`src/rtl/hop_enc_tx.sv`:
```
// rtl/hop_enc_tx.sv - binary hop count to one-hot radix-4 hop digit transmitter
//
// Accepts one binary hop word per in_vld/in_rdy handshake and emits it least
// significant digit first as one-hot 1-of-4 digits over out_vld/out_rdy.
//
// Ports:
//   clk      - clock, all state updates on rising edge
//   rst      - synchronous active-high reset
//   in_vld   - binary hop word valid
//   in_rdy   - word can be accepted (IDLE only, low while rst is high)
//   in_hop   - binary hop count, 2*NDIG bits, digit k = in_hop[2k+1:2k]
//   out_vld  - digit valid
//   out_rdy  - downstream accepts digit
//   out_d    - one-hot digit, 4'b0000 when out_vld is low
//   out_last - current digit is the final digit of the word
//   out_zero - current digit value is 0
//   busy     - word in progress
//
// Optional feature macro: HOP_ENC_ZSKIP_EN (leading-zero suppression).

module hop_enc_tx #(
    parameter int NDIG = 4
) (
    input  logic                clk,
    input  logic                rst,
    input  logic                in_vld,
    output logic                in_rdy,
    input  logic [2*NDIG-1:0]   in_hop,
    output logic                out_vld,
    input  logic                out_rdy,
    output logic [3:0]          out_d,
    output logic                out_last,
    output logic                out_zero,
    output logic                busy
);

    localparam int IW = (NDIG > 1) ? $clog2(NDIG) : 1;
    localparam logic [IW-1:0] LAST_IDX = IW'(NDIG - 1);

    typedef enum logic {
        IDLE = 1'b0,
        SEND = 1'b1
    } state_t;

    state_t              r_state;
    state_t              w_state_nxt;
    logic [2*NDIG-1:0]   r_shreg;
    logic [IW-1:0]       r_idx;
    logic                w_load;
    logic                w_shift;
    logic                w_last;
    logic [1:0]          w_dig;

    assign w_dig = r_shreg[1:0];

`ifdef HOP_ENC_ZSKIP_EN
    // Shifting first avoids an empty part-select when NDIG is 1.
    logic [2*NDIG-1:0]   w_upper;
    assign w_upper = r_shreg >> 2;
    assign w_last  = (w_upper == '0) || (r_idx == LAST_IDX);
`else
    assign w_last  = (r_idx == LAST_IDX);
`endif

    always_ff @(posedge clk) begin
        if (rst) begin
            r_state <= IDLE;
        end else begin
            r_state <= w_state_nxt;
        end
    end

    always_comb begin
        w_state_nxt = r_state;
        w_load      = 1'b0;
        w_shift     = 1'b0;
        in_rdy      = 1'b0;
        out_vld     = 1'b0;
        busy        = 1'b0;
        case (r_state)
            IDLE: begin
                // Gated by rst so the block never advertises readiness while
                // it is being reset.
                in_rdy = ~rst;
                if (in_vld) begin
                    w_load      = 1'b1;
                    w_state_nxt = SEND;
                end
            end
            SEND: begin
                out_vld = 1'b1;
                busy    = 1'b1;
                if (out_rdy) begin
                    if (w_last) begin
                        w_state_nxt = IDLE;
                    end else begin
                        w_shift = 1'b1;
                    end
                end
            end
            default: begin
                w_state_nxt = IDLE;
            end
        endcase
    end

    always_ff @(posedge clk) begin
        if (rst) begin
            r_shreg <= '0;
            r_idx   <= '0;
        end else if (w_load) begin
            r_shreg <= in_hop;
            r_idx   <= '0;
        end else if (w_shift) begin
            r_shreg <= r_shreg >> 2;
            r_idx   <= r_idx + IW'(1);
        end
    end

    // Digit outputs are decoded from registered state only, so they stay
    // stable across a stall and have no path from out_rdy or in_vld.
    assign out_d    = out_vld ? (4'b0001 << w_dig) : 4'b0000;
    assign out_zero = out_vld & (w_dig == 2'd0);
    assign out_last = out_vld & w_last;

endmodule

```
`config.mk`:
```
export PLATFORM = asap7
export DESIGN_NAME = hop_enc_tx
export DESIGN_NICKNAME = d
export VERILOG_FILES = /design/src/rtl/hop_enc_tx.sv
export SDC_FILE = /design/constraint.sdc
export NUM_CORES = 1
export LEC_CHECK = 0
export BUFFER_PORTS_ARGS = -buffer_cell BUFx4_ASAP7_75t_R
export CORE_MARGIN = 1
export CORE_UTILIZATION = 36
export CORNER = TC
export CTS_CLUSTER_SIZE = 10
export DETAILED_ROUTE_END_ITERATION = 8
export PLACE_DENSITY_LB_ADDON = 0.12
export SYNTH_ARGS = -nofsm -noshare
export SYNTH_HDL_FRONTEND = slang
export SYNTH_SLANG_ARGS = --single-unit
```
`constraint.sdc`:
```
# times in ps, capacitances in fF
create_clock -name clk -period 270 [get_ports clk]
set_input_delay 0 -clock clk [delete_from_list [all_inputs] [get_ports clk]]
set_output_delay 0 -clock clk [all_outputs]
set_load 1 [all_outputs]
```
`asap7_excerpts/config.mk`:
```
# Some lines of asap7/config.mk
# A value set with ?= is a default, which the design's own settings replace.
export DONT_USE_CELLS          = *x1p*_ASAP7* *xp*_ASAP7*
export DONT_USE_CELLS          += SDF* ICG*
export IO_PLACER_H             ?= M4
export IO_PLACER_V             ?= M5
export MIN_ROUTING_LAYER       ?= M2
export MIN_CLK_ROUTING_LAYER   ?= M4
export MAX_ROUTING_LAYER       ?= M7
```
`asap7_excerpts/tech.lef`:
```
# Some lines of asap7/lef/asap7_tech_1x_201209.lef
LAYER M1
  TYPE ROUTING ;
  DIRECTION VERTICAL ;
  PITCH 0.036 ;
  WIDTH 0.018 ;
END M1
LAYER M2
  TYPE ROUTING ;
  DIRECTION HORIZONTAL ;
  WIDTH 0.018 ;
  PITCH 0.045 0.036 ;
END M2
LAYER M3
  TYPE ROUTING ;
  DIRECTION VERTICAL ;
  PITCH 0.036 ;
  WIDTH 0.018 ;
END M3
LAYER M4
  TYPE ROUTING ;
  DIRECTION HORIZONTAL ;
  PITCH 0.048 ;
  WIDTH 0.024 ;
END M4
LAYER M5
  TYPE ROUTING ;
  DIRECTION VERTICAL ;
  PITCH 0.048 ;
  WIDTH 0.024 ;
END M5
LAYER M6
  TYPE ROUTING ;
  DIRECTION HORIZONTAL ;
  PITCH 0.064 ;
  WIDTH 0.032 ;
END M6
LAYER M7
  TYPE ROUTING ;
  DIRECTION VERTICAL ;
  PITCH 0.064 ;
  WIDTH 0.032 ;
  TYPE ROUTING ;
  DIRECTION VERTICAL ;
END M7
# Some lines of asap7/lef/asap7sc7p5t_28_R_1x_220121a.lef
SITE asap7sc7p5t
  CLASS CORE ;
  SIZE 0.054 BY 0.270 ;
END asap7sc7p5t
```
`asap7_excerpts/setRC.tcl`:
```
# Some lines of asap7/setRC.tcl
# kohm/um and fF/um, for estimates until the routed wires are extracted.
set_layer_rc -layer M2 -resistance 4.62311E-02 -capacitance 1.84542E-01
set_layer_rc -layer M3 -resistance 3.63251E-02 -capacitance 1.53955E-01
set_layer_rc -layer M4 -resistance 2.03083E-02 -capacitance 1.89434E-01
set_layer_rc -layer M5 -resistance 1.93005E-02 -capacitance 1.71593E-01
set_layer_rc -layer M6 -resistance 1.18619E-02 -capacitance 1.76146E-01
set_layer_rc -layer M7 -resistance 1.25311E-02 -capacitance 1.47030E-01
set_wire_rc -signal -resistance 3.23151E-02 -capacitance 1.73323E-01
set_wire_rc -clock -resistance 5.13971E-02 -capacitance 1.44549E-01
```
`asap7_excerpts/cells.lib`:
```
/* Parts of the Liberty data used for synthesis and timing (excerpt, values as in the source).
   Cells: for some kinds of gate, the type with the most total area after synthesis. Some cells of
   the worst setup path after layout are included. Some of that path's arcs have their delay table,
   with only the index points near the path's slews and loads. Of an arc's conditions, only those
   that set its delay on the path are kept. Units and nominal conditions, the same in each file, are
   given once. Everything else is left out. */
/* asap7/lib/NLDM/asap7sc7p5t_AO_RVT_TT_nldm_211120.lib.gz */
library (asap7sc7p5t_AO_RVT_TT_nldm_211120) {
  delay_model : table_lookup;
  capacitive_load_unit (1,ff);
  leakage_power_unit : "1pW";
  time_unit : "1ps";
  voltage_unit : "1V";
  nom_temperature : 25;
  nom_voltage : 0.7;
  operating_conditions (PVT_0P7V_25C) {
    process : 1;
    temperature : 25;
    voltage : 0.7;
  }
  lu_table_template (delay_template_7x7_x1) {
    variable_1 : input_net_transition;
    variable_2 : total_output_net_capacitance;
  }
  cell (AO32x1_ASAP7_75t_R) {
    area : 0.11664;
    leakage_power () {
      value : 118.948;
    }
    pin (Y) {
      direction : output;
      function : "(A1 * A2 * A3) + (B1 * B2)";
      timing () {
        related_pin : "B1";
        timing_sense : positive_unate;
        timing_type : combinational;
        when : "(A1 * A2 * !A3 * B2)";
        cell_fall (delay_template_7x7_x1) {
          index_1 ("5, 10, 20");
          index_2 ("0.72, 1.44, 2.88");
          values ( \
            "28.1341, 31.5512, 37.2721", \
            "29.5465, 33.0748, 38.6973", \
            "32.463, 35.9005, 41.6236" \
          );
        }
      }
    }
    pin (A1) {
      direction : input;
      capacitance : 0.502399;
      rise_capacitance : 0.498511;
      fall_capacitance : 0.502399;
    }
    pin (A2) {
      direction : input;
      capacitance : 0.416872;
      rise_capacitance : 0.416872;
      fall_capacitance : 0.413182;
    }
    pin (A3) {
      direction : input;
      capacitance : 0.465327;
      rise_capacitance : 0.465327;
      fall_capacitance : 0.461051;
    }
    pin (B1) {
      direction : input;
      capacitance : 0.443051;
      rise_capacitance : 0.443051;
      fall_capacitance : 0.443037;
    }
    pin (B2) {
      direction : input;
      capacitance : 0.401133;
      rise_capacitance : 0.401133;
      fall_capacitance : 0.395474;
    }
  }
}
/* asap7/lib/NLDM/asap7sc7p5t_INVBUF_RVT_TT_nldm_220122.lib.gz */
library (asap7sc7p5t_INVBUF_RVT_TT_nldm_211120) {
  lu_table_template (delay_template_7x7_x1) {
    variable_1 : input_net_transition;
    variable_2 : total_output_net_capacitance;
  }
  cell (BUFx3_ASAP7_75t_R) {
    area : 0.08748;
    pin (Y) {
      direction : output;
      function : "A";
      timing () {
        related_pin : "A";
        timing_sense : positive_unate;
        timing_type : combinational;
        cell_fall (delay_template_7x7_x1) {
          index_1 ("20, 40, 80");
          index_2 ("5.76, 11.52");
          values ( \
            "27.9728, 34.4761", \
            "34.4179, 41.1153", \
            "43.3931, 50.3196" \
          );
        }
      }
    }
    pin (A) {
      direction : input;
      capacitance : 0.62959;
      rise_capacitance : 0.62959;
      fall_capacitance : 0.629566;
    }
  }
  cell (INVx1_ASAP7_75t_R) {
    area : 0.04374;
    leakage_power () {
      value : 51.1588;
    }
    pin (Y) {
      direction : output;
      function : "!A";
    }
    pin (A) {
      direction : input;
      capacitance : 0.619928;
      rise_capacitance : 0.619928;
      fall_capacitance : 0.619647;
    }
  }
}
/* asap7/lib/NLDM/asap7sc7p5t_SEQ_RVT_TT_nldm_220123.lib */
library (asap7sc7p5t_SEQ_RVT_TT_nldm_220123) {
  lu_table_template (delay_template_7x7) {
    variable_1 : input_net_transition;
    variable_2 : total_output_net_capacitance;
  }
  cell (DFFHQNx1_ASAP7_75t_R) {
    area : 0.2916;
    leakage_power () {
      value : 229.737;
    }
    pin (QN) {
      direction : output;
      function : "IQN";
      timing () {
        related_pin : "CLK";
        timing_sense : non_unate;
        timing_type : rising_edge;
        cell_fall (delay_template_7x7) {
          index_1 ("20, 40");
          index_2 ("5.76, 11.52, 23.04");
          values ( \
            "76.3841, 97.0178, 135.181", \
            "82.014, 102.663, 140.816" \
          );
        }
      }
    }
    pin (CLK) {
      direction : input;
      capacitance : 0.474736;
      rise_capacitance : 0.474467;
      fall_capacitance : 0.474736;
    }
    pin (D) {
      direction : input;
      capacitance : 0.558822;
      rise_capacitance : 0.558822;
      fall_capacitance : 0.555706;
    }
    ff (IQN,IQNN) {
      clocked_on : "CLK";
      next_state : "!D";
    }
  }
}
/* asap7/lib/NLDM/asap7sc7p5t_SIMPLE_RVT_TT_nldm_211120.lib.gz */
library (asap7sc7p5t_SIMPLE_RVT_TT_nldm_211120) {
  lu_table_template (delay_template_7x7_x1) {
    variable_1 : input_net_transition;
    variable_2 : total_output_net_capacitance;
  }
  cell (AND2x2_ASAP7_75t_R) {
    area : 0.08748;
    pin (Y) {
      direction : output;
      function : "(A * B)";
      timing () {
        related_pin : "B";
        timing_sense : positive_unate;
        timing_type : combinational;
        cell_fall (delay_template_7x7_x1) {
          index_1 ("10, 20, 40, 80");
          index_2 ("1.44, 2.88");
          values ( \
            "20.6979, 23.8095", \
            "24.3725, 27.4639", \
            "30.8326, 34.0313", \
            "39.9316, 43.3393" \
          );
        }
      }
    }
    pin (A) {
      direction : input;
      capacitance : 0.483326;
      rise_capacitance : 0.483326;
      fall_capacitance : 0.470103;
    }
    pin (B) {
      direction : input;
      capacitance : 0.526322;
      rise_capacitance : 0.526025;
      fall_capacitance : 0.526322;
    }
  }
  cell (AND3x1_ASAP7_75t_R) {
    area : 0.08748;
    leakage_power () {
      value : 100.76;
    }
    pin (Y) {
      direction : output;
      function : "(A * B * C)";
    }
    pin (A) {
      direction : input;
      capacitance : 0.589755;
      rise_capacitance : 0.589102;
      fall_capacitance : 0.589755;
    }
    pin (B) {
      direction : input;
      capacitance : 0.553015;
      rise_capacitance : 0.553015;
      fall_capacitance : 0.541101;
    }
    pin (C) {
      direction : input;
      capacitance : 0.55229;
      rise_capacitance : 0.55229;
      fall_capacitance : 0.539277;
    }
  }
  cell (NOR3x1_ASAP7_75t_R) {
    area : 0.16038;
    leakage_power () {
      value : 93.686;
    }
    pin (Y) {
      direction : output;
      function : "(!A * !B * !C)";
    }
    pin (A) {
      direction : input;
      capacitance : 1.31584;
      rise_capacitance : 1.31584;
      fall_capacitance : 1.31276;
    }
    pin (B) {
      direction : input;
      capacitance : 1.27821;
      rise_capacitance : 1.22697;
      fall_capacitance : 1.27821;
    }
    pin (C) {
      direction : input;
      capacitance : 1.2352;
      rise_capacitance : 1.17855;
      fall_capacitance : 1.2352;
    }
  }
  cell (OR3x1_ASAP7_75t_R) {
    area : 0.08748;
    pin (Y) {
      direction : output;
      function : "(A) + (B) + (C)";
      timing () {
        related_pin : "A";
        timing_sense : positive_unate;
        timing_type : combinational;
        cell_fall (delay_template_7x7_x1) {
          index_1 ("20, 40");
          index_2 ("2.88, 5.76");
          values ( \
            "39.1567, 49.4658", \
            "44.7739, 55.0552" \
          );
        }
      }
    }
    pin (A) {
      direction : input;
      capacitance : 0.591509;
      rise_capacitance : 0.591509;
      fall_capacitance : 0.589412;
    }
    pin (B) {
      direction : input;
      capacitance : 0.553062;
      rise_capacitance : 0.541743;
      fall_capacitance : 0.553062;
    }
    pin (C) {
      direction : input;
      capacitance : 0.553348;
      rise_capacitance : 0.540973;
      fall_capacitance : 0.553348;
    }
  }
}
```
Cells and area after synthesis, for the excerpt's cell types
Cells by type: DFFHQNx1 (number 11, area 3.208 um2); AND3x1 (number 8, area 0.700 um2); AO32x1 (number 6, area 0.700 um2); NOR3x1 (number 4, area 0.642 um2); INVx1 (number 14, area 0.612 um2); AND2x2 (number 4, area 0.350 um2); OR3x1 (number 4, area 0.350 um2); types not in the excerpt (11) (number 23, area 2.304 um2); all cells (number 74, area 8.865 um2).

Worst setup path after layout, arc by arc
Extracted parasitics: loads include the wires, and delays are computed at the effective capacitance, not at the whole load.

Path kind: register -> register. Launch clock arrival: 40.3 ps.

Arcs: DFFHQNx1 (arc CLK->QN, edge in and out rise->fall, wire delay to the input 0.0 ps, slew at the input 21.4 ps, load 5.93 fF, cell delay 77.2 ps, arrival at the output 117.5 ps); BUFx3 (arc A->Y, edge in and out fall->fall, wire delay to the input 0.4 ps, slew at the input 55.7 ps, load 6.21 fF, cell delay 38.1 ps, arrival at the output 156.0 ps); OR3x1 (arc A->Y, edge in and out fall->fall, wire delay to the input 0.7 ps, slew at the input 20.6 ps, load 3.33 fF, cell delay 40.7 ps, arrival at the output 197.5 ps); AND2x2 (arc B->Y, edge in and out fall->fall, wire delay to the input 0.4 ps, slew at the input 30.2 ps, load 1.03 fF, cell delay 26.8 ps, arrival at the output 224.7 ps); AO32x1 (arc B1->Y, edge in and out fall->fall, wire delay to the input 0.0 ps, slew at the input 10.2 ps, load 0.82 fF, cell delay 30.1 ps, arrival at the output 254.9 ps).

Arrival: 255.0 ps. Required time: 307.1 ps. Slack: 52.2 ps.

==> results.py <==
metrics = {
    "worst_setup_path": {
        "max_stage_delay_ps": 77,
        "timing.rr.end": "r_shreg[7]$_SDFFE_PP0P_",
        "crit_path_end": "r_shreg[7]$_SDFFE_PP0P_",
        "end_kind": "flip-flop",
        "crit_path_start": "r_state$_SDFF_PP0_",
        "arrival_ps": 255,
        "worstSetupPathType": "reg2reg",
        "cpMaxStageDelayCell": "DFFHQNx1",
        "path_cells": "BUFx3 -> OR3x1 -> AND2x2 -> AO32x1",
        "r2r_cells": 4,
        "reg2reg_slack_ps": 52,
        "crit_required_ps": 307,
        "crit_path_start_kind": "flip-flop",
        "path_max_fanout": 9,
        "rr_startpoint": "r_state$_SDFF_PP0_",
    },
    "clock_tree": {
        "cts_max_level": 1,
        "postCtsSetupRepairBufs": 0,
        "clock_sinks": 11,
        "cts_tree": "done",
        "hold_buffers": 6,
        "cts_made_buffers": 3,
        "cts_root_buf": "BUFx2",
        "clock_path_buffers": 2,
        "clk_pin_slew_ps": 22,
        "clkLatencyLatePin_ps": 41,
        "cts_resized": 0,
    },
    "timing": {
        "fin_crit_ps": 217.8,
        "setup_viol": 0,
        "period_share_pct": 80.67,
        "tightest_slew_ps": 81.52,
        "rsz0062_at_grt": "no",
        "hold_viol": 0,
        "relSlewSlack_pct": 74.53,
        "tns_ps": 0,
        "maxSlewViolCount": 0,
        "fmax_mhz": 4591,
        "fin_skew_ps": 2.302,
    },
    "floorplanning": {
        "core_area_um2": 23.88,
        "dieWidth_um": 6.962,
        "start_util_pct": 37.12,
        "io_pins": 21,
        "num_rows": 18,
        "die-area_um2": 48.47,
        "fp.dieH_um": 6.962,
    },
    "job": {
        "maxCapViolCount": 0,
    },
    "route": {
        "ant_nets": 0,
        "wire_per_inst_um": 1.324,
        "drc_errors": 0,
        "vias": 717,
        "drtPass1Iterations": 4,
        "drt_iter0_markers": 25,
        "wl_um": 180,
        "via_per_inst": 5.272,
    },
    "global_route": {
        "first_global_vias": 712,
        "grt_max_degree": 10,
        "grt_pass1_wl_um": 303,
        "track_usage_pct": 4.990,
        "grt-ovfl-total": 0,
    },
    "outcome": {
        "outcome": "finished, final reports clean",
    },
    "power": {
        "power_density_mw_per_mm2": 9798,
        "total_power_w": 0.0001209,
        "leakagePower_nw": 10.13,
        "irDropWorstVdd_uv": 3450,
    },
    "final_layout": {
        "drive_gt1_share_pct": 40.00,
        "area_delta_synth_final_pct": 39.14,
        "n_antenna_cell": 0,
        "nets": 113,
    },
    "placement": {
        "dp_hpwl_um": 137.5,
        "gp_congestion": 0.4584,
        "port_buffers": 20,
    },
    "synth": {
        "synthDistinctLibCells": 18,
        "syn_area_um2": 8.865,
        "avgSynthCellArea_um2": 0.1198,
        "synthesis.nets": 86,
        "yosysSeqAreaShare_pct": 36.18,
        "ys.warnings.count": 1,
        "ys_ff_latch": 11,
        "synthCells": 74,
    },
    "hold_path": {
        "hold_path_class": "in2reg",
    },
}
## how the worst min path moves through the flow
stage	slack (ps)	end	startpoint	cells after the start
2_1_floorplan	10	r_shreg[6]$_SDFFE_PP0P_	in_hop[6]	1
3_3_place_gp	29	r_state$_SDFF_PP0_	rst	2
3_5_place_dp	29	r_state$_SDFF_PP0_	rst	2
4_1_cts	5	r_shreg[6]$_SDFFE_PP0P_	in_hop[6]	3
5_1_grt	4	r_shreg[6]$_SDFFE_PP0P_	in_hop[6]	3
6_report	6	r_shreg[6]$_SDFFE_PP0P_	in_hop[6]	3
## where the power goes
group / internal (W) / switching, W / leakage, nW
clock: 0.0000150 / 0.0000168 / 0.273
combinational: 0.0000184 / 0.0000135 / 7.38
sequential: 0.0000531 / 0.00000406 / 2.48
## kinds of logic (layout without fill, tap and decap cells)
kind of cell	after synthesis	after routing	share of synthesized area, %
AND/OR/NAND/NOR	27	27	29.93
AO/OA/AOI/OAI	16	16	21.05
buffers and inverters	20	46	12.83
flip-flops	11	11	36.18
## stage by stage
stage | setup slack (ps) | std cells | hold slack, ps | utilization, % | cell area (um2)
final | 52.20 | 136 | 5.671 | 51.65 | 12.33
after global routing | 45.12 | 136 | 3.964 | 51.65 | 12.33
after CTS | 52.57 | 136 | 5.319 | 51.65 | 12.33
after detailed placement | 54.60 | 126 | 29.22 | 48.60 | 11.61
after global placement | 56.74 | 126 | 28.94 | 48.60 | 11.61
after floorplan | 55.36 | 74 | 10.41 | - | 8.865
## cell usage after synthesis, drive strengths merged
master   n  area share, %
AO21     2            2.0
AND3     8            7.9
BUF      5            4.9
AO32     6            7.9
AND2     4            3.9
AO22     1            1.5
INV     15            7.9
AOI22    2            3.3
NOR3     4            7.2
DFFHQN  11             36
OR3      4            3.9
AOI21    1            1.3
OA21     1            1.2
NOR2     4            3.9
NAND2    3            3.0
OA211    3            3.9
## registers in the layout, summed over array words and instances, names as in the netlist
signal	flops
r_idx	2
r_shreg	8
r_state	1
## metal layers
layer	vias to the layer above	GRT usage [%]	wire [um]
M1	303	-	-
M2	362	10.64	74
M3	42	8.991	82
M4	10	2.211	15
M5	0	2.870	8
M6	0	0	0
M7	-	0	0
## critical path: cells and delay by family (launching register included)
| family | cells | cell delay (ps) |
|---|---|---|
| AO/OA/AOI/OAI | 1 | 30 |
| flip-flops | 1 | 77 |
| AND/OR/NAND/NOR | 2 | 67 |
| buffers and inverters | 1 | 38 |
## cell type report
type / count / area (um2)
sequential: 11 / 3.208
inverter: 15 / 0.6998
multi-input combinational: 43 / 4.520
clock buffer: 4 / 0.2916
timing repair buffer: 27 / 2.566
fill: 147 / 11.55
tap: 36 / 1.050
## cell usage in the layout, fill, tap and decap left out
cell | synthesis | routed
NAND2x1 | 3 | 3
OA211x2 | 3 | 3
OR3x1 | 4 | 4
AND2x2 | 4 | 4
AOI21x1 | 1 | 1
NOR3x1 | 4 | 4
OA21x2 | 1 | 1
AOI22x1 | 2 | 2
DFFHQNx1 | 11 | 11
AO22x1 | 1 | 1
BUFx2 | 4 | 10
AO21x1 | 2 | 2
INVx1 | 14 | 14
NOR2x1 | 4 | 4
BUFx4 | 0 | 20
AO32x1 | 6 | 6
INVx4 | 1 | 1
BUFx3 | 0 | 1
AND3x1 | 8 | 8
Power figures use the tool's default switching activity.
